**src/rtl/alu_seq_ctrl_if.sv**
```systemverilog
`default_nettype none
//==============================================================================
// Module      : alu_seq_ctrl_if
// Description : Command handshake and datapath control bundle for the
//               ALU command sequencer. The master side is the command
//               source plus ALU datapath; the slave side is the sequencer.
//               ALU_SEQ_STICKY_FLAGS_EN adds flags_clr / flags_sticky.
// Revision    : 1.0  initial release
//==============================================================================
interface alu_seq_ctrl_if #(
   parameter int DEPTH = 4,
   parameter int CNT_W = $clog2(DEPTH + 1)
);
   logic             cmd_valid;
   logic             cmd_ready;
   logic [7:0]       cmd_op;
   logic [2:0]       cmd_a;
   logic [2:0]       cmd_b;
   logic [2:0]       cmd_dest;
   logic [15:0]      cmd_imm;
   logic             cmd_imm_p;
   logic             flush;
   logic [15:0]      alu_bus;
   logic [4:0]       flags_in;
   logic [2:0]       a_reg;
   logic [2:0]       b_reg;
   logic [2:0]       dest_reg;
   logic [15:0]      immediate;
   logic             immediate_p;
   logic [7:0]       alu_op;
   logic             done;
   logic [15:0]      result;
   logic [4:0]       flags_out;
   logic             busy;
   logic [CNT_W-1:0] level;
`ifdef ALU_SEQ_STICKY_FLAGS_EN
   logic             flags_clr;
   logic [4:0]       flags_sticky;

   modport master (
      output cmd_valid, cmd_op, cmd_a, cmd_b, cmd_dest, cmd_imm, cmd_imm_p,
             flush, alu_bus, flags_in, flags_clr,
      input  cmd_ready, a_reg, b_reg, dest_reg, immediate, immediate_p,
             alu_op, done, result, flags_out, busy, level, flags_sticky
   );
   modport slave (
      input  cmd_valid, cmd_op, cmd_a, cmd_b, cmd_dest, cmd_imm, cmd_imm_p,
             flush, alu_bus, flags_in, flags_clr,
      output cmd_ready, a_reg, b_reg, dest_reg, immediate, immediate_p,
             alu_op, done, result, flags_out, busy, level, flags_sticky
   );
`else
   modport master (
      output cmd_valid, cmd_op, cmd_a, cmd_b, cmd_dest, cmd_imm, cmd_imm_p,
             flush, alu_bus, flags_in,
      input  cmd_ready, a_reg, b_reg, dest_reg, immediate, immediate_p,
             alu_op, done, result, flags_out, busy, level
   );
   modport slave (
      input  cmd_valid, cmd_op, cmd_a, cmd_b, cmd_dest, cmd_imm, cmd_imm_p,
             flush, alu_bus, flags_in,
      output cmd_ready, a_reg, b_reg, dest_reg, immediate, immediate_p,
             alu_op, done, result, flags_out, busy, level
   );
`endif
endinterface
`default_nettype wire

```
**src/rtl/alu_seq_ctrl.sv**
```systemverilog
`default_nettype none
//==============================================================================
// Module      : alu_seq_ctrl
// Description : ALU command sequencer. Buffers commands in a DEPTH-entry
//               FIFO and issues each one as an OPER (operand settle) phase
//               followed by a WRITE (writeback + capture) phase.
//               Optional macro ALU_SEQ_STICKY_FLAGS_EN adds sticky flags.
// Revision    : 1.0  initial release
//==============================================================================
module alu_seq_ctrl #(
   parameter int DEPTH = 4,
   parameter int CNT_W = $clog2(DEPTH + 1)
) (
   input  logic          clk,
   input  logic          reset,
   alu_seq_ctrl_if.slave bus
);
   localparam int PTR_W = $clog2(DEPTH);

   typedef struct packed {
      logic [7:0]  op;
      logic [2:0]  a;
      logic [2:0]  b;
      logic [2:0]  dest;
      logic [15:0] imm;
      logic        imm_p;
   } cmd_t;

   typedef enum logic [1:0] {
      S_IDLE  = 2'd0,
      S_OPER  = 2'd1,
      S_WRITE = 2'd2
   } state_t;

   state_t           r_state;
   state_t           w_state_nxt;
   cmd_t             r_mem [DEPTH];
   cmd_t             r_iss;
   logic [PTR_W-1:0] r_wptr;
   logic [PTR_W-1:0] r_rptr;
   logic [CNT_W-1:0] r_level;
   logic [CNT_W-1:0] w_level_nxt;
   logic             r_ready;
   logic             r_done;
   logic [15:0]      r_result;
   logic [4:0]       r_flags;
   logic             w_push;
   logic             w_pop;
   cmd_t             w_cmd_in;

   // Flush drops a concurrent push and suppresses any pop, so an in-flight
   // command finishes and the FSM falls back to IDLE.
   assign w_push   = bus.cmd_valid & r_ready & ~bus.flush;
   assign w_pop    = ~bus.flush & (r_level != '0) &
                     ((r_state == S_IDLE) | (r_state == S_WRITE));
   assign w_cmd_in = '{op: bus.cmd_op, a: bus.cmd_a, b: bus.cmd_b,
                       dest: bus.cmd_dest, imm: bus.cmd_imm,
                       imm_p: bus.cmd_imm_p};

   // Next FIFO occupancy; ready is derived from it so it is registered.
   always_comb begin
      w_level_nxt = r_level;
      if (bus.flush)
         w_level_nxt = '0;
      else if (w_push && !w_pop)
         w_level_nxt = r_level + CNT_W'(1);
      else if (!w_push && w_pop)
         w_level_nxt = r_level - CNT_W'(1);
   end

   // FIFO storage: payload only, pointers carry validity.
   always_ff @(posedge clk) begin
      if (w_push)
         r_mem[r_wptr] <= w_cmd_in;
   end

   // FIFO pointers, level and registered ready.
   always_ff @(posedge clk or negedge reset) begin
      if (!reset) begin
         r_wptr  <= '0;
         r_rptr  <= '0;
         r_level <= '0;
         r_ready <= 1'b0;
      end else begin
         r_level <= w_level_nxt;
         r_ready <= (w_level_nxt != CNT_W'(DEPTH));
         if (bus.flush) begin
            r_wptr <= '0;
            r_rptr <= '0;
         end else begin
            if (w_push) r_wptr <= r_wptr + PTR_W'(1);
            if (w_pop)  r_rptr <= r_rptr + PTR_W'(1);
         end
      end
   end

   // FSM state register.
   always_ff @(posedge clk or negedge reset) begin
      if (!reset) r_state <= S_IDLE;
      else        r_state <= w_state_nxt;
   end

   // FSM next state: OPER always lasts one cycle; WRITE chains into the
   // next command when one is waiting.
   always_comb begin
      w_state_nxt = r_state;
      case (r_state)
         S_IDLE:  if (w_pop) w_state_nxt = S_OPER;
         S_OPER:  w_state_nxt = S_WRITE;
         S_WRITE: w_state_nxt = w_pop ? S_OPER : S_IDLE;
         default: w_state_nxt = S_IDLE;
      endcase
   end

   // Issue register: loaded on pop, released when a command retires.
   always_ff @(posedge clk or negedge reset) begin
      if (!reset)
         r_iss <= '0;
      else if (w_pop)
         r_iss <= r_mem[r_rptr];
      else if (r_state == S_WRITE)
         r_iss <= '0;
   end

   // Retire capture: result/flags latched at the end of WRITE.
   always_ff @(posedge clk or negedge reset) begin
      if (!reset) begin
         r_done   <= 1'b0;
         r_result <= '0;
         r_flags  <= '0;
      end else begin
         r_done <= (r_state == S_WRITE);
         if (r_state == S_WRITE) begin
            r_result <= bus.alu_bus;
            r_flags  <= bus.flags_in;
         end
      end
   end

   // Datapath controls; register 0 is the discard target outside WRITE.
   always_comb begin
      bus.a_reg       = '0;
      bus.b_reg       = '0;
      bus.dest_reg    = '0;
      bus.immediate   = '0;
      bus.immediate_p = 1'b0;
      bus.alu_op      = '0;
      if (r_state != S_IDLE) begin
         bus.a_reg       = r_iss.a;
         bus.b_reg       = r_iss.b;
         bus.immediate   = r_iss.imm;
         bus.immediate_p = r_iss.imm_p;
         bus.alu_op      = r_iss.op;
      end
      if (r_state == S_WRITE)
         bus.dest_reg = r_iss.dest;
   end

   assign bus.cmd_ready = r_ready;
   assign bus.done      = r_done;
   assign bus.result    = r_result;
   assign bus.flags_out = r_flags;
   assign bus.busy      = (r_state != S_IDLE);
   assign bus.level     = r_level;

`ifdef ALU_SEQ_STICKY_FLAGS_EN
   logic [4:0] r_sticky;

   // Sticky flag accumulator; clear takes priority over a retire.
   always_ff @(posedge clk or negedge reset) begin
      if (!reset)
         r_sticky <= '0;
      else if (bus.flags_clr)
         r_sticky <= '0;
      else if (r_state == S_WRITE)
         r_sticky <= r_sticky | bus.flags_in;
   end

   assign bus.flags_sticky = r_sticky;
`endif

endmodule
`default_nettype wire
```
**src/flat_wrapper.sv**
```systemverilog
// flat-port wrapper written by rule: the top's interface ports become plain ports
module alu_seq_ctrl_flat 
#(
   parameter int DEPTH = 4,
   parameter int CNT_W = $clog2(DEPTH + 1)
)
  (clk, reset, bus_cmd_valid, bus_cmd_op, bus_cmd_a, bus_cmd_b, bus_cmd_dest, bus_cmd_imm, bus_cmd_imm_p, bus_flush, bus_alu_bus, bus_flags_in, bus_cmd_ready, bus_a_reg, bus_b_reg, bus_dest_reg, bus_immediate, bus_immediate_p, bus_alu_op, bus_done, bus_result, bus_flags_out, bus_busy, bus_level);
  alu_seq_ctrl_if #(.DEPTH(DEPTH), .CNT_W(CNT_W)) bus_i ();
  input  logic clk;
  input  logic reset;
  input wire logic [$bits(bus_i.cmd_valid)-1:0] bus_cmd_valid;
  input wire logic [$bits(bus_i.cmd_op)-1:0] bus_cmd_op;
  input wire logic [$bits(bus_i.cmd_a)-1:0] bus_cmd_a;
  input wire logic [$bits(bus_i.cmd_b)-1:0] bus_cmd_b;
  input wire logic [$bits(bus_i.cmd_dest)-1:0] bus_cmd_dest;
  input wire logic [$bits(bus_i.cmd_imm)-1:0] bus_cmd_imm;
  input wire logic [$bits(bus_i.cmd_imm_p)-1:0] bus_cmd_imm_p;
  input wire logic [$bits(bus_i.flush)-1:0] bus_flush;
  input wire logic [$bits(bus_i.alu_bus)-1:0] bus_alu_bus;
  input wire logic [$bits(bus_i.flags_in)-1:0] bus_flags_in;
  output wire logic [$bits(bus_i.cmd_ready)-1:0] bus_cmd_ready;
  output wire logic [$bits(bus_i.a_reg)-1:0] bus_a_reg;
  output wire logic [$bits(bus_i.b_reg)-1:0] bus_b_reg;
  output wire logic [$bits(bus_i.dest_reg)-1:0] bus_dest_reg;
  output wire logic [$bits(bus_i.immediate)-1:0] bus_immediate;
  output wire logic [$bits(bus_i.immediate_p)-1:0] bus_immediate_p;
  output wire logic [$bits(bus_i.alu_op)-1:0] bus_alu_op;
  output wire logic [$bits(bus_i.done)-1:0] bus_done;
  output wire logic [$bits(bus_i.result)-1:0] bus_result;
  output wire logic [$bits(bus_i.flags_out)-1:0] bus_flags_out;
  output wire logic [$bits(bus_i.busy)-1:0] bus_busy;
  output wire logic [$bits(bus_i.level)-1:0] bus_level;
  assign bus_i.cmd_valid = bus_cmd_valid;
  assign bus_i.cmd_op = bus_cmd_op;
  assign bus_i.cmd_a = bus_cmd_a;
  assign bus_i.cmd_b = bus_cmd_b;
  assign bus_i.cmd_dest = bus_cmd_dest;
  assign bus_i.cmd_imm = bus_cmd_imm;
  assign bus_i.cmd_imm_p = bus_cmd_imm_p;
  assign bus_i.flush = bus_flush;
  assign bus_i.alu_bus = bus_alu_bus;
  assign bus_i.flags_in = bus_flags_in;
  assign bus_cmd_ready = bus_i.cmd_ready;
  assign bus_a_reg = bus_i.a_reg;
  assign bus_b_reg = bus_i.b_reg;
  assign bus_dest_reg = bus_i.dest_reg;
  assign bus_immediate = bus_i.immediate;
  assign bus_immediate_p = bus_i.immediate_p;
  assign bus_alu_op = bus_i.alu_op;
  assign bus_done = bus_i.done;
  assign bus_result = bus_i.result;
  assign bus_flags_out = bus_i.flags_out;
  assign bus_busy = bus_i.busy;
  assign bus_level = bus_i.level;
  alu_seq_ctrl #(.DEPTH(DEPTH), .CNT_W(CNT_W)) u_core (.clk(clk), .reset(reset), .bus(bus_i));
endmodule
```
**config.mk**
```make
export PLATFORM = asap7
export DESIGN_NAME = alu_seq_ctrl_flat
export DESIGN_NICKNAME = d
export VERILOG_FILES = /design/src/rtl/alu_seq_ctrl_if.sv /design/src/rtl/alu_seq_ctrl.sv /design/src/flat_wrapper.sv
export SDC_FILE = /design/constraint.sdc
export NUM_CORES = 1
export LEC_CHECK = 0
export BUFFER_PORTS_ARGS = -buffer_cell BUFx2_ASAP7_75t_R
export CORE_MARGIN = 1
export CORE_UTILIZATION = 41
export CORNER = WC
export DETAILED_ROUTE_END_ITERATION = 16
export PLACE_DENSITY_LB_ADDON = 0.3
export SKIP_LAST_GASP = 1
export SYNTH_ARGS = -nofsm -noshare
export SYNTH_HDL_FRONTEND = slang
export SYNTH_SLANG_ARGS = --single-unit
```
**constraint.sdc**
```tcl
# times in ps, capacitances in fF
create_clock -name clk -period 430 [get_ports clk]
set_input_delay 86 -clock clk [delete_from_list [all_inputs] [get_ports clk]]
set_output_delay 86 -clock clk [all_outputs]
set_load 2 [all_outputs]
```
# [Word level (Yosys, flattened, before mapping)]
# Memory sizes are Yosys's and may differ from the RTL's.
# Cells that the tools add are included.
[classes] muxes=20 eq_ne=4 reduce_logical=10 addsub=4 n_bitwise=6
[ops] op="34-bit two-way mux" count=2
[ops] op="3-bit two-way mux" count=6
[ops] op="16-bit two-way mux" count=1
[ops] op="2-bit two-way mux" count=5
[ops] op="8-bit two-way mux" count=1
[ops] op="2-bit nonzero test" count=4
[ops] op="2-bit case mux with 3 select lines" count=1
[ops] op="2-bit by 1-bit adder with 2-bit output (second input constant)" count=2
[ops] op="1-bit bitwise AND" count=4
[ops] op="1-bit two-way mux" count=4
[ops] op="3-bit by 1-bit adder with 3-bit output (second input constant)" count=1
[ops] op="3-bit inequality test (second input constant)" count=1
[ops] op="3-bit nonzero test" count=1
[ops] op="3-bit by 1-bit subtractor with 3-bit output (second input constant)" count=1
[ops] op="2-bit by 1-bit equality test with 1-bit output (second input constant)" count=1
[ops] op="2-bit equality test (second input constant)" count=1
[ops] op="1-bit logical AND" count=2
[ops] op="1-bit logical NOT" count=2
[ops] op="2-bit logical NOT" count=1
[ops] op="2-bit by 1-bit inequality test with 1-bit output (second input constant)" count=1
[ops] op="1-bit NOT" count=1
[ops] op="1-bit OR" count=1
[word_totals] n_memories=1 in_bits=59 ff_bits=66 out_inout_bits=61 wordCells=59 mem_bits_rw=136
[memory_table] memory="u_core.r_mem" words=4 width=34 read_ports=1 rd_clocked_by_memory_dff=0 wr=1 line_no="alu_seq_ctrl.sv:37" rtl="cmd_t r_mem [DEPTH];"

# [Longest topological paths before layout]
# Gate-level depths: netlist (run 1).
[logic_depth] ltp_word=8 mapped_depth=7 ltp_nobuf=5

# [Worst setup path after synthesis (run 1)]
# Ideal clock, no wire load.
[synth_path] path_kind="register to register" start="register u_core.r_level[1], in the netlist u_core.bus.level[1]" end="register u_core.r_iss[16] in the netlist's numbering" required_ps=395.9 setup_slack_ps=68.5 synth_period_minus_slack_ps=361.5 path_buffers=3 stages_incl_launch_ff=8 arrival_time_ps=327.4 cell_sequence="DFFASRHQNx1 BUFx3 AND3x1 OR3x1 BUFx6f BUFx3 OAI21x1 OA21x2"
[synth_between] elab_chain_len=4
[synth_lines] element="start: declaration" line_no="alu_seq_ctrl.sv:41" rtl="logic [CNT_W-1:0] r_level;"
[synth_lines] element="start signal: assignment" line_no="alu_seq_ctrl.sv:85" rtl="r_level <= w_level_nxt;"
[synth_lines] element="3-bit nonzero test *" line_no="alu_seq_ctrl.sv:54" rtl="assign w_pop = ~bus.flush & (r_level != '0) &"
[synth_lines] element="1-bit bitwise AND * (2 in series)" line_no="alu_seq_ctrl.sv:54"
[synth_lines] element="34-bit two-way mux / 2-bit nonzero test (equally long branches)"
[synth_lines] element="end signal: assignment" line_no="alu_seq_ctrl.sv:120" rtl="r_iss <= r_mem[r_rptr];"
[synth_lines] element="end: declaration" line_no="alu_seq_ctrl.sv:38" rtl="cmd_t r_iss;"
# Every way passes the cells marked *; elsewhere a longest branch is shown, timed or not.
# A chain may end at the register's enable or synchronous reset.

# [Worst setup path after layout (run 1)]
[layout_path] start="register u_core.r_state[0]" end="output bus_immediate[4]"
[layout_between] elab_chain_len=2
[layout_lines] element="start: declaration" line_no="alu_seq_ctrl.sv:35" rtl="state_t r_state;"
[layout_lines] element="start signal: assignment" line_no="alu_seq_ctrl.sv:100" rtl="else r_state <= w_state_nxt;"
[layout_lines] element="2-bit nonzero test" line_no="alu_seq_ctrl.sv:148" rtl="if (r_state != S_IDLE) begin"
[layout_lines] element="16-bit two-way mux" line_no="alu_seq_ctrl.sv:148"
[layout_lines] element="end: declaration" line_no="flat_wrapper.sv:25" rtl="output wire logic [$bits(bus_i.immediate)-1:0] bus_immediate;"
# Every way passes these cells.

==> results of run 1 <==
## final timing paths
check | from | endpoint | slack [ps] | depth (start not counted)
worst min register to register | u_core.r_mem[3][27] | u_core.r_mem[3][27] | 97 | 2
worst max-delay path | u_core.r_state[0] | bus_immediate[4] | -44 | 4
min in group clk | bus_cmd_imm[12] | u_core.r_mem[0][13] | 13 | 3
worst min-delay path | reset | u_core.bus.flags_out[3] | 8 | 3
worst max register to register | u_core.bus.level[0] | u_core.r_iss[1] | 14 | 6
max in group asynchronous | reset | u_core.r_iss[2] | 363 | 3
## cell usage after synthesis
master       instances  area, um2
DFFASRHQNx1         66      25.02
AO21x1             192      16.80
AND5x2               3     0.8748
AOI22x1              1     0.1458
NAND3x1              1     0.1604
BUFx6f               9      1.312
BUFx12f              3     0.7873
OA21x2              73      7.450
OA211x2             35      4.082
NAND2x1             69      6.036
OR5x1                2     0.2333
XNOR2x2              1     0.1604
INVx2                5     0.2916
DFFHQNx1           136      39.66
AND4x1               1     0.1021
INVx4                1    0.08748
BUFx2               39      2.843
OR4x1                1     0.1021
AND2x2               4     0.3499
AOI21x1              1     0.1166
TIEHIx1              1    0.04374
NOR2x1             170      14.87
NOR3x1               1     0.1604
BUFx4f               1     0.1166
INVx1               98      4.287
AO31x2               1     0.2333
OR3x1                7     0.6124
BUFx3               22      1.925
OAI21x1             36      4.199
AND3x1              26      2.274
## per-layer routing
layer / track usage (%) / wire, um / part of all wire, %
M5: 1.754 / 77 / 3.0
M2: 19.91 / 1137 / 45
M3: 13.76 / 1105 / 44
M6: 0 / 0 / 0
M4: 1.558 / 216 / 8.5
M7: 0 / 0 / 0
## power groups by stage
stage / Combinational [mW] / Clock [mW] / Sequential (mW)
CTS: 0.439 / 0.358 / 0.744
global placement: 0.418 / 0 / 0.755
global route: 0.464 / 0.372 / 0.752
floorplan: 0.348 / 0 / 0.746
finish: 0.438 / 0.352 / 0.743
detailed placement: 0.421 / 0 / 0.756
## worst max-delay path: stages (launching register included)
cell and delay, ps:
DFFASRHQNx1 105, AND2x4 53, BUFx12f 37, NOR2x1 19, BUFx2 36
## stage by stage
step           util (%)  instance area, um2
2_1_floorplan         -               138.2
3_3_place_gp      45.77               147.6
3_5_place_dp      45.77               147.6
4_1_cts           49.53               159.7
5_1_grt           49.70               160.2
6_report          49.70               160.2
## flip-flops by register name, summed over array words and instances, names as in the netlist
register	cells
u_core.bus.flags_out	5
u_core.bus.result	16
u_core.bus.level	3
u_core.bus.done	1
u_core.r_state	2
u_core.r_wptr	2
u_core.r_mem	136
u_core.r_rptr	2
u_core.bus.cmd_ready	1
u_core.r_iss	34
## kinds of logic after synthesis
group | synth area share, %
buffers and inverters | 8.608
XOR/XNOR | 0.1185
AND/OR/NAND/NOR | 19.05
other | 0.03232
AO/OA/AOI/OAI | 24.40
flip-flops | 47.79
## what timing repair did
item | CTS | global route
pin swaps | 2 | 1
endpoints found under the setup margin | 39 | 45
setup buffers | 8 | 5
gates resized for setup | 35 | 6
hold endpoints to repair | 179 | 1
cloned | 2 | 0
hold buffers | 58 | 1
## final cells by class
class | instances | area (um2)
tie cells | 66 | 2.887
fillers | 1690 | 162.1
multi-input cells | 625 | 59.14
flip-flops and latches | 202 | 64.68
repair buffers | 231 | 18.78
well taps | 132 | 3.849
inverters | 104 | 4.724
clock buffers | 42 | 6.094
clock inverters | 1 | 0.07290
==> impl_metrics.tcl, run 1 <==
set metrics [dict create \
    status "finished with violations" \
    violations "negative setup slack" \
    cp_max_fo 14 \
    syn_area_per_cell_um2 0.1345 \
    ys_warn_count 1 \
    intPower_mw 1.098 \
    track_usage_pct 7.524 \
    layout_worst_path_cycle_share_pct 110.3 \
    top_level_ports 120 \
    worst_slack_ps -44.38 \
    hold_viol_final 0 \
    cts_htree_levels 1 \
    routabilityCongestion 0.5555 \
    fp.coreArea_um2 322.4 \
    root_buffer "BUFx4" \
    ir_drop_v 0.002275 \
    min_period_ps 474.4 \
    drt_pass1_iterations 3 \
    tns_ps -1376 \
    antennaDiodeCount 0 \
    wire_per_inst_um 1.808 \
    power_density_mw_per_mm2 9566 \
    grt_pass1_wl_mm 4.074 \
    cts_sinks 202 \
    wl_mm 2.537 \
    start_util_pct 41.98 \
    holdWs_ps 8.380 \
    die_area_um2 406.7 \
    ys_seq_area_share_pct 47.79 \
    dp_hpwl_mm 1.728 \
    synthCells 1006 \
    place_ws_ps 26.02 \
    cp-start-kind "flop" \
    arrival_ps 388 \
    setup_violations 35 \
    place.port_buffers 119 \
    area_growth_syn_to_layout_pct 18.39 \
    num_vias 8987 \
    rsz0062_at_grt "yes" \
    clk_path_buf_depth 3 \
    drt_iter0_drc 151 \
    worstHoldPathType "in -> async" \
    ant_nets 0 \
    power.share.clock_pct 22.9 \
    p_total_mw 1.533 \
    layout_common_cells "AO21x1 (192), BUFx2 (188), NOR2x1 (169)" \
    critPathCaptureType "output port" \
    first_global_vias 8059 \
    overflow 0 \
    cap_violations 0 \
    fin_nets 1314 \
    drc 0 \
    synth_cell_types 30 \
    syn_area_um2 135.3 \
    relSlewSlack_pct 29.02 \
    combPwrFrac_pct 28.6 \
    timing.fmax_ghz 2.108 \
    placedCellCount 1287 \
    insertion_delay_ps 138 \
    fp-row-count 66 \
    worst_clock_skew_ps 11.54 \
    numCtsBuffers 25 \
    ys_ff_latch 202 \
    path_class "reg -> out" \
    path_clk_slew_ps 23 \
    cp_data_required_time_ps 344 \
    layout_commonest_cell "AO21x1" \
    p_leak_nw 1804 \
    p_sw_share_pct 28.24 \
    seq_power_share_pct 48.5 \
    layout-drive-gt1-share_pct 31.63 \
    switchingPower_uw 432.8 \
    stdcell_count 1403 \
    finalMaxSlewViolations 0 \
    worst_slew_pin_slew_ps 227.1 \
    die_h_um 20.17 \
    tritoncts "built" \
    via_per_inst 6.406 \
    die_x_um 20.17 \
    grt_max_degree 47 \
]
Note: power is estimated with default switching activity, not from simulation.
==> run 2, diff against run 1 <==
--- a/config.mk
+++ b/config.mk
@@ -11,6 +11,7 @@
 export CORNER = WC
 export DETAILED_ROUTE_END_ITERATION = 16
 export PLACE_DENSITY_LB_ADDON = 0.3
+export REMOVE_ABC_BUFFERS = 1
 export SKIP_LAST_GASP = 1
 export SYNTH_ARGS = -nofsm -noshare
 export SYNTH_HDL_FRONTEND = slang
==> constraint.sdc (replaced) <==
# times in ps, capacitances in fF
create_clock -name clk -period 430 [get_ports clk]
set_input_delay 64.5 -clock clk [delete_from_list [all_inputs] [get_ports clk]]
set_output_delay 64.5 -clock clk [all_outputs]
set_load 2 [all_outputs]
==> run 2 against run 1 <==
Routed wire length grew 9.6%. Via count grew 6.1%. The flow still finishes with violations (negative setup slack). Combinational power grew 6.6%. Clock power is essentially flat. Critical path type unchanged. Register-to-register slack is essentially flat.
==> impl_metrics.tcl, run 2 (synthesis results as in run 1) <==
set metrics [dict create \
    status "finished with violations" \
    violations "negative setup slack" \
    reg2reg_depth 8 \
    min_from "bus_flush" \
    whs_path_depth 4 \
    critPathCaptureType "output port" \
    layout_worst_path_cycle_share_pct 107.9 \
    grt_pass1_wl_mm 4.412 \
    cpMaxStageDelayCell "DFFASRHQNx1" \
    timing.fmax_ghz 2.155 \
    seq_power_share_pct 47.9 \
    clk_path_buf_depth 3 \
    cts_sinks 202 \
    arrival_ps 400 \
    finalInstanceArea_um2 168.5 \
    start_util_pct 41.98 \
    crit_chain "AND2x6 -> BUFx6f -> NOR2x2 -> BUFx6f" \
    via_per_inst 6.484 \
    drc 0 \
    path_buf_inv 2 \
    finalMaxSlewViolations 0 \
    combPwrFrac_pct 29.7 \
    drt_iter0_drc 203 \
    fp.coreArea_um2 322.4 \
    routabilityCongestion 0.5375 \
    top_level_ports 120 \
    die_x_um 20.17 \
    cp_data_required_time_ps 366 \
    die_h_um 20.17 \
    stdcell_count 1471 \
    cap_violations 0 \
    setup_violations 35 \
    worstHoldPathType "in -> reg" \
    placedCellCount 1287 \
    place.port_buffers 119 \
    relSlewSlack_pct 30.21 \
    ant_nets 0 \
    tritoncts "built" \
    fin_nets 1379 \
    path_clk_slew_ps 23 \
    hold_viol_final 0 \
    power.share.clock_pct 22.4 \
    p_leak_nw 1983 \
    overflow 0 \
    p_sw_share_pct 28.89 \
    wl_mm 2.780 \
    r2r-start "u_core.r_state[0]" \
    layout-drive-gt1-share_pct 36.67 \
    power_density_mw_per_mm2 9318 \
    p_total_mw 1.570 \
    worst_clock_skew_ps 10.94 \
    ir_drop_v 0.002529 \
    numCtsBuffers 26 \
    layout_commonest_cell "BUFx2" \
    slowest_delay_ps 102 \
    layout_common_cells "BUFx2 (238), AO21x1 (192), NOR2x1 (147)" \
    switchingPower_uw 453.4 \
    area_growth_syn_to_layout_pct 24.48 \
    tns_ps -995.6 \
    min_period_ps 464.1 \
    largest_register_ff_count 136 \
    drt_pass1_iterations 4 \
    cts_htree_levels 1 \
    cp_top_family "flip-flops" \
    top_register "u_core.r_mem" \
    r2r_slack_ps 15 \
    grt_max_degree 65 \
    first_global_vias 8789 \
    antennaDiodeCount 0 \
    worst_slew_pin_slew_ps 223.3 \
    root_buffer "BUFx4" \
    cp-start-kind "flop" \
    dp_hpwl_mm 1.716 \
    track_usage_pct 8.190 \
    rr_endpoint "u_core.r_iss[33]" \
    num_vias 9538 \
    wire_per_inst_um 1.890 \
    cp_common_cell "BUFx6f" \
    intPower_mw 1.114 \
    path_class "reg -> out" \
    place_area_um2 147.6 \
    cp_max_fo 7 \
    fp-row-count 66 \
    worst_slack_ps -34.08 \
    holdWs_ps 12.71 \
    insertion_delay_ps 140 \
    min_to "u_core.r_rptr[1]" \
    die_area_um2 406.7 \
    rsz0062_at_grt "yes" \
]
run 2: repair_timing:
item / in CTS / in global routing
setup buffers: 8 / 9
hold endpoints to repair: 195 / 1
cloned: 4 / 0
hold buffers: 116 / 1
setup endpoints to repair: 35 / 39
pin swaps: 2 / 2
resized for setup: 65 / 48
run 2: through the flow:
step	utilization [%]	worst slack, ps
after CTS	51.36	-36.22
after global placement	45.79	33.54
after floorplan	-	-601.6
after global routing	52.26	-53.11
final	52.26	-34.08
after detailed placement	45.79	31.84
run 2: area by class of cell:
class / count / area, um2
repair buffers: 295 / 25.60
clock buffers: 43 / 6.007
flip-flops and latches: 202 / 64.68
well taps: 132 / 3.849
inverters: 104 / 4.753
fillers: 1639 / 153.9
clock inverters: 4 / 0.2333
tie cells: 66 / 2.887
multi-input cells: 625 / 60.45
run 2: worst min-delay path, stage by stage:
cell    delay [ps]
BUFx2           20
BUFx2           32
INVx2           28
AND3x1          30
run 2: power groups by stage:
stage	Combinational [mW]	Clock (mW)	Sequential (mW)
after floorplan	0.348	0	0.752
after global placement	0.415	0	0.757
after detailed placement	0.418	0	0.757
after CTS	0.453	0.357	0.748
after global routing	0.492	0.373	0.760
final	0.467	0.352	0.751
run 2: worst max-delay path by stage:
stage                            startpoint            endpoint  cells past startpoint
after CTS                 u_core.r_state[1]    bus_immediate[0]                      4
final                     u_core.r_state[1]       bus_alu_op[3]                      4
after global routing      u_core.r_state[1]       bus_alu_op[3]                      4
after floorplan            u_core.r_rptr[1]     u_core.r_iss[0]                      3
after global placement        bus_cmd_valid  u_core.r_mem[3][8]                      6
after detailed placement      bus_cmd_valid  u_core.r_mem[3][8]                      6
run 2: metal layers:
metal	track usage, %	share of wire, %	vias to the layer above	wire length [um]
M5	1.545	2.5	0	69
M7	0	0	-	0
M1	-	-	3848	-
M2	20.72	41	5124	1142
M6	0	0	0	0
M3	15.82	46	497	1281
M4	1.959	10	69	286
==> run 3, diff against run 2 <==
--- a/config.mk
+++ b/config.mk
@@ -11,6 +11,7 @@
 export CORNER = WC
 export DETAILED_ROUTE_END_ITERATION = 16
 export PLACE_DENSITY_LB_ADDON = 0.3
+export RECOVER_POWER = 50
 export REMOVE_ABC_BUFFERS = 1
 export SKIP_LAST_GASP = 1
 export SYNTH_ARGS = -nofsm -noshare
==> run 3 against run 2 <==
The run still ends with negative setup slack unresolved. Via count is 0.23% lower. Fmax is 0.70% lower. Highest routed layer unchanged. First-iteration DRC count is 14% lower. Clock-buffer cell count stayed put.
==> impl_metrics.tcl, run 3 (synthesis results as in run 1) <==
set metrics [dict create \
    status "finished with violations" \
    violations "negative setup slack" \
    dp_hpwl_mm 1.716 \
    cap_violations 0 \
    drc 0 \
    p_leak_nw 1966 \
    largest_register_ff_count 136 \
    cp_data_required_time_ps 366 \
    routabilityCongestion 0.5375 \
    layout_common_cells "BUFx2 (245), AO21x1 (192), NOR2x1 (147)" \
    via_per_inst 6.469 \
    start_util_pct 41.98 \
    combPwrFrac_pct 29.7 \
    intPower_mw 1.113 \
    finalMaxSlewViolations 0 \
    critPathCaptureType "output port" \
    drt_pass1_iterations 4 \
    antennaDiodeCount 0 \
    die_h_um 20.17 \
    worstHoldPathType "in -> reg" \
    rsz0062_at_grt "yes" \
    timing.fmax_ghz 2.140 \
    switchingPower_uw 452.8 \
    tritoncts "built" \
    cts_htree_levels 1 \
    r2r-start "u_core.bus.cmd_ready" \
    rr_endpoint "u_core.r_mem[0][32]" \
    ir_drop_v 0.002530 \
    numCtsBuffers 26 \
    wl_mm 2.777 \
    cp-start-kind "flop" \
    setup_violations 96 \
    path_class "reg -> out" \
    seq_power_share_pct 47.9 \
    stdcell_count 1471 \
    power_density_mw_per_mm2 9356 \
    place_area_um2 147.6 \
    whs_path_depth 4 \
    p_total_mw 1.568 \
    layout-drive-gt1-share_pct 36.15 \
    fp.coreArea_um2 322.4 \
    min_from "bus_flush" \
    placedCellCount 1287 \
    startpoint "u_core.r_state[1]" \
    fp-row-count 66 \
    insertion_delay_ps 140 \
    die_area_um2 406.7 \
    die_x_um 20.17 \
    reg2reg_depth 5 \
    layout_commonest_cell "BUFx2" \
    overflow 0 \
    relSlewSlack_pct 30.84 \
    num_vias 9516 \
    root_buffer "BUFx4" \
    place.port_buffers 119 \
    min_period_ps 467.3 \
    arrival_ps 403 \
    r2r_slack_ps -24 \
    clk_path_buf_depth 3 \
    first_global_vias 8789 \
    top_level_ports 120 \
    worst_clock_skew_ps 11.03 \
    cp_max_fo 7 \
    p_sw_share_pct 28.88 \
    grt_pass1_wl_mm 4.412 \
    worst_slew_pin_slew_ps 221.3 \
    layout_worst_path_cycle_share_pct 108.7 \
    grt_max_degree 65 \
    worst_slack_ps -37.33 \
    wire_per_inst_um 1.888 \
    min_to "u_core.r_wptr[0]" \
    hold_viol_final 0 \
    power.share.clock_pct 22.4 \
    area_growth_syn_to_layout_pct 23.85 \
    drt_iter0_drc 175 \
    path_clk_slew_ps 23 \
    top_register "u_core.r_mem" \
    ant_nets 0 \
    finalInstanceArea_um2 167.6 \
    track_usage_pct 8.190 \
    fin_nets 1379 \
    cts_sinks 202 \
]
## run 3: cell count changes in the layout (fill, tap and decap cells not counted)
cell    before  now
BUFx2      238  245
AND5x2       3    0
BUFx3       20   17
INVx1       96  100
BUFx5        6    3
AND5x1       0    3
INVx2        7    4
INVx3        4    3
BUFx6f      33   32
## run 3: through the flow
stage | hold slack, ps | util [%] | setup TNS, ps | setup WS (ps)
2_1_floorplan | 36.25 | - | -34992 | -601.6
3_3_place_gp | 96.78 | 45.79 | 0 | 33.54
3_5_place_dp | 96.43 | 45.79 | 0 | 31.84
4_1_cts | 0.2135 | 51.36 | -1146 | -36.22
5_1_grt | 1.054 | 51.99 | -3803 | -53.11
6_report | 8.190 | 51.99 | -1836 | -37.33
## run 3: power by group through the flow
stage	Combinational [mW]	Sequential, mW	Clock, mW
floorplan	0.348	0.752	0
global placement	0.415	0.757	0
detailed placement	0.418	0.757	0
CTS	0.453	0.748	0.357
global route	0.491	0.760	0.373
finish	0.465	0.751	0.352
## run 3: per-layer routing
layer | track usage, % | routed length (um)
M7 | 0 | 0
M6 | 0 | 0
M5 | 1.545 | 69
M4 | 1.959 | 289
M3 | 15.82 | 1283
M2 | 20.72 | 1134
## run 3: worst max-delay path by stage
stage                                     to  slack [ps]
final                          bus_alu_op[3]         -37
after global routing           bus_alu_op[3]         -53
after CTS                   bus_immediate[0]         -36
after detailed placement  u_core.r_mem[3][8]          32
after global placement    u_core.r_mem[3][8]          34
after floorplan              u_core.r_iss[0]        -602
## run 3: cell type report
cell class                      count  area (um2)
Timing Repair Buffer              295       25.35
Tap cell                          132       3.849
Tie cell                           66       2.887
Sequential cell                   202       64.68
Clock inverter                      4      0.2333
Multi-Input combinational cell    625       59.92
Clock buffer                       43       6.007
Inverter                          104       4.680
Fill cell                        1651       154.8
## run 3: timing repair
action / 4_1_cts / 5_1_grt
cloned: 4 / 0
setup buffers: 8 / 9
hold buffers: 116 / 1
hold endpoints to repair: 195 / 1
resized for setup: 65 / 48
endpoints found under the setup margin: 35 / 39
pin swaps: 2 / 2
## run 3: critical path, cell delays in order (launching register included)
cell and delay (ps):
DFFASRHQNx1 103, AND2x6 62, BUFx6f 39, NOR2x2 21
BUFx6f 31
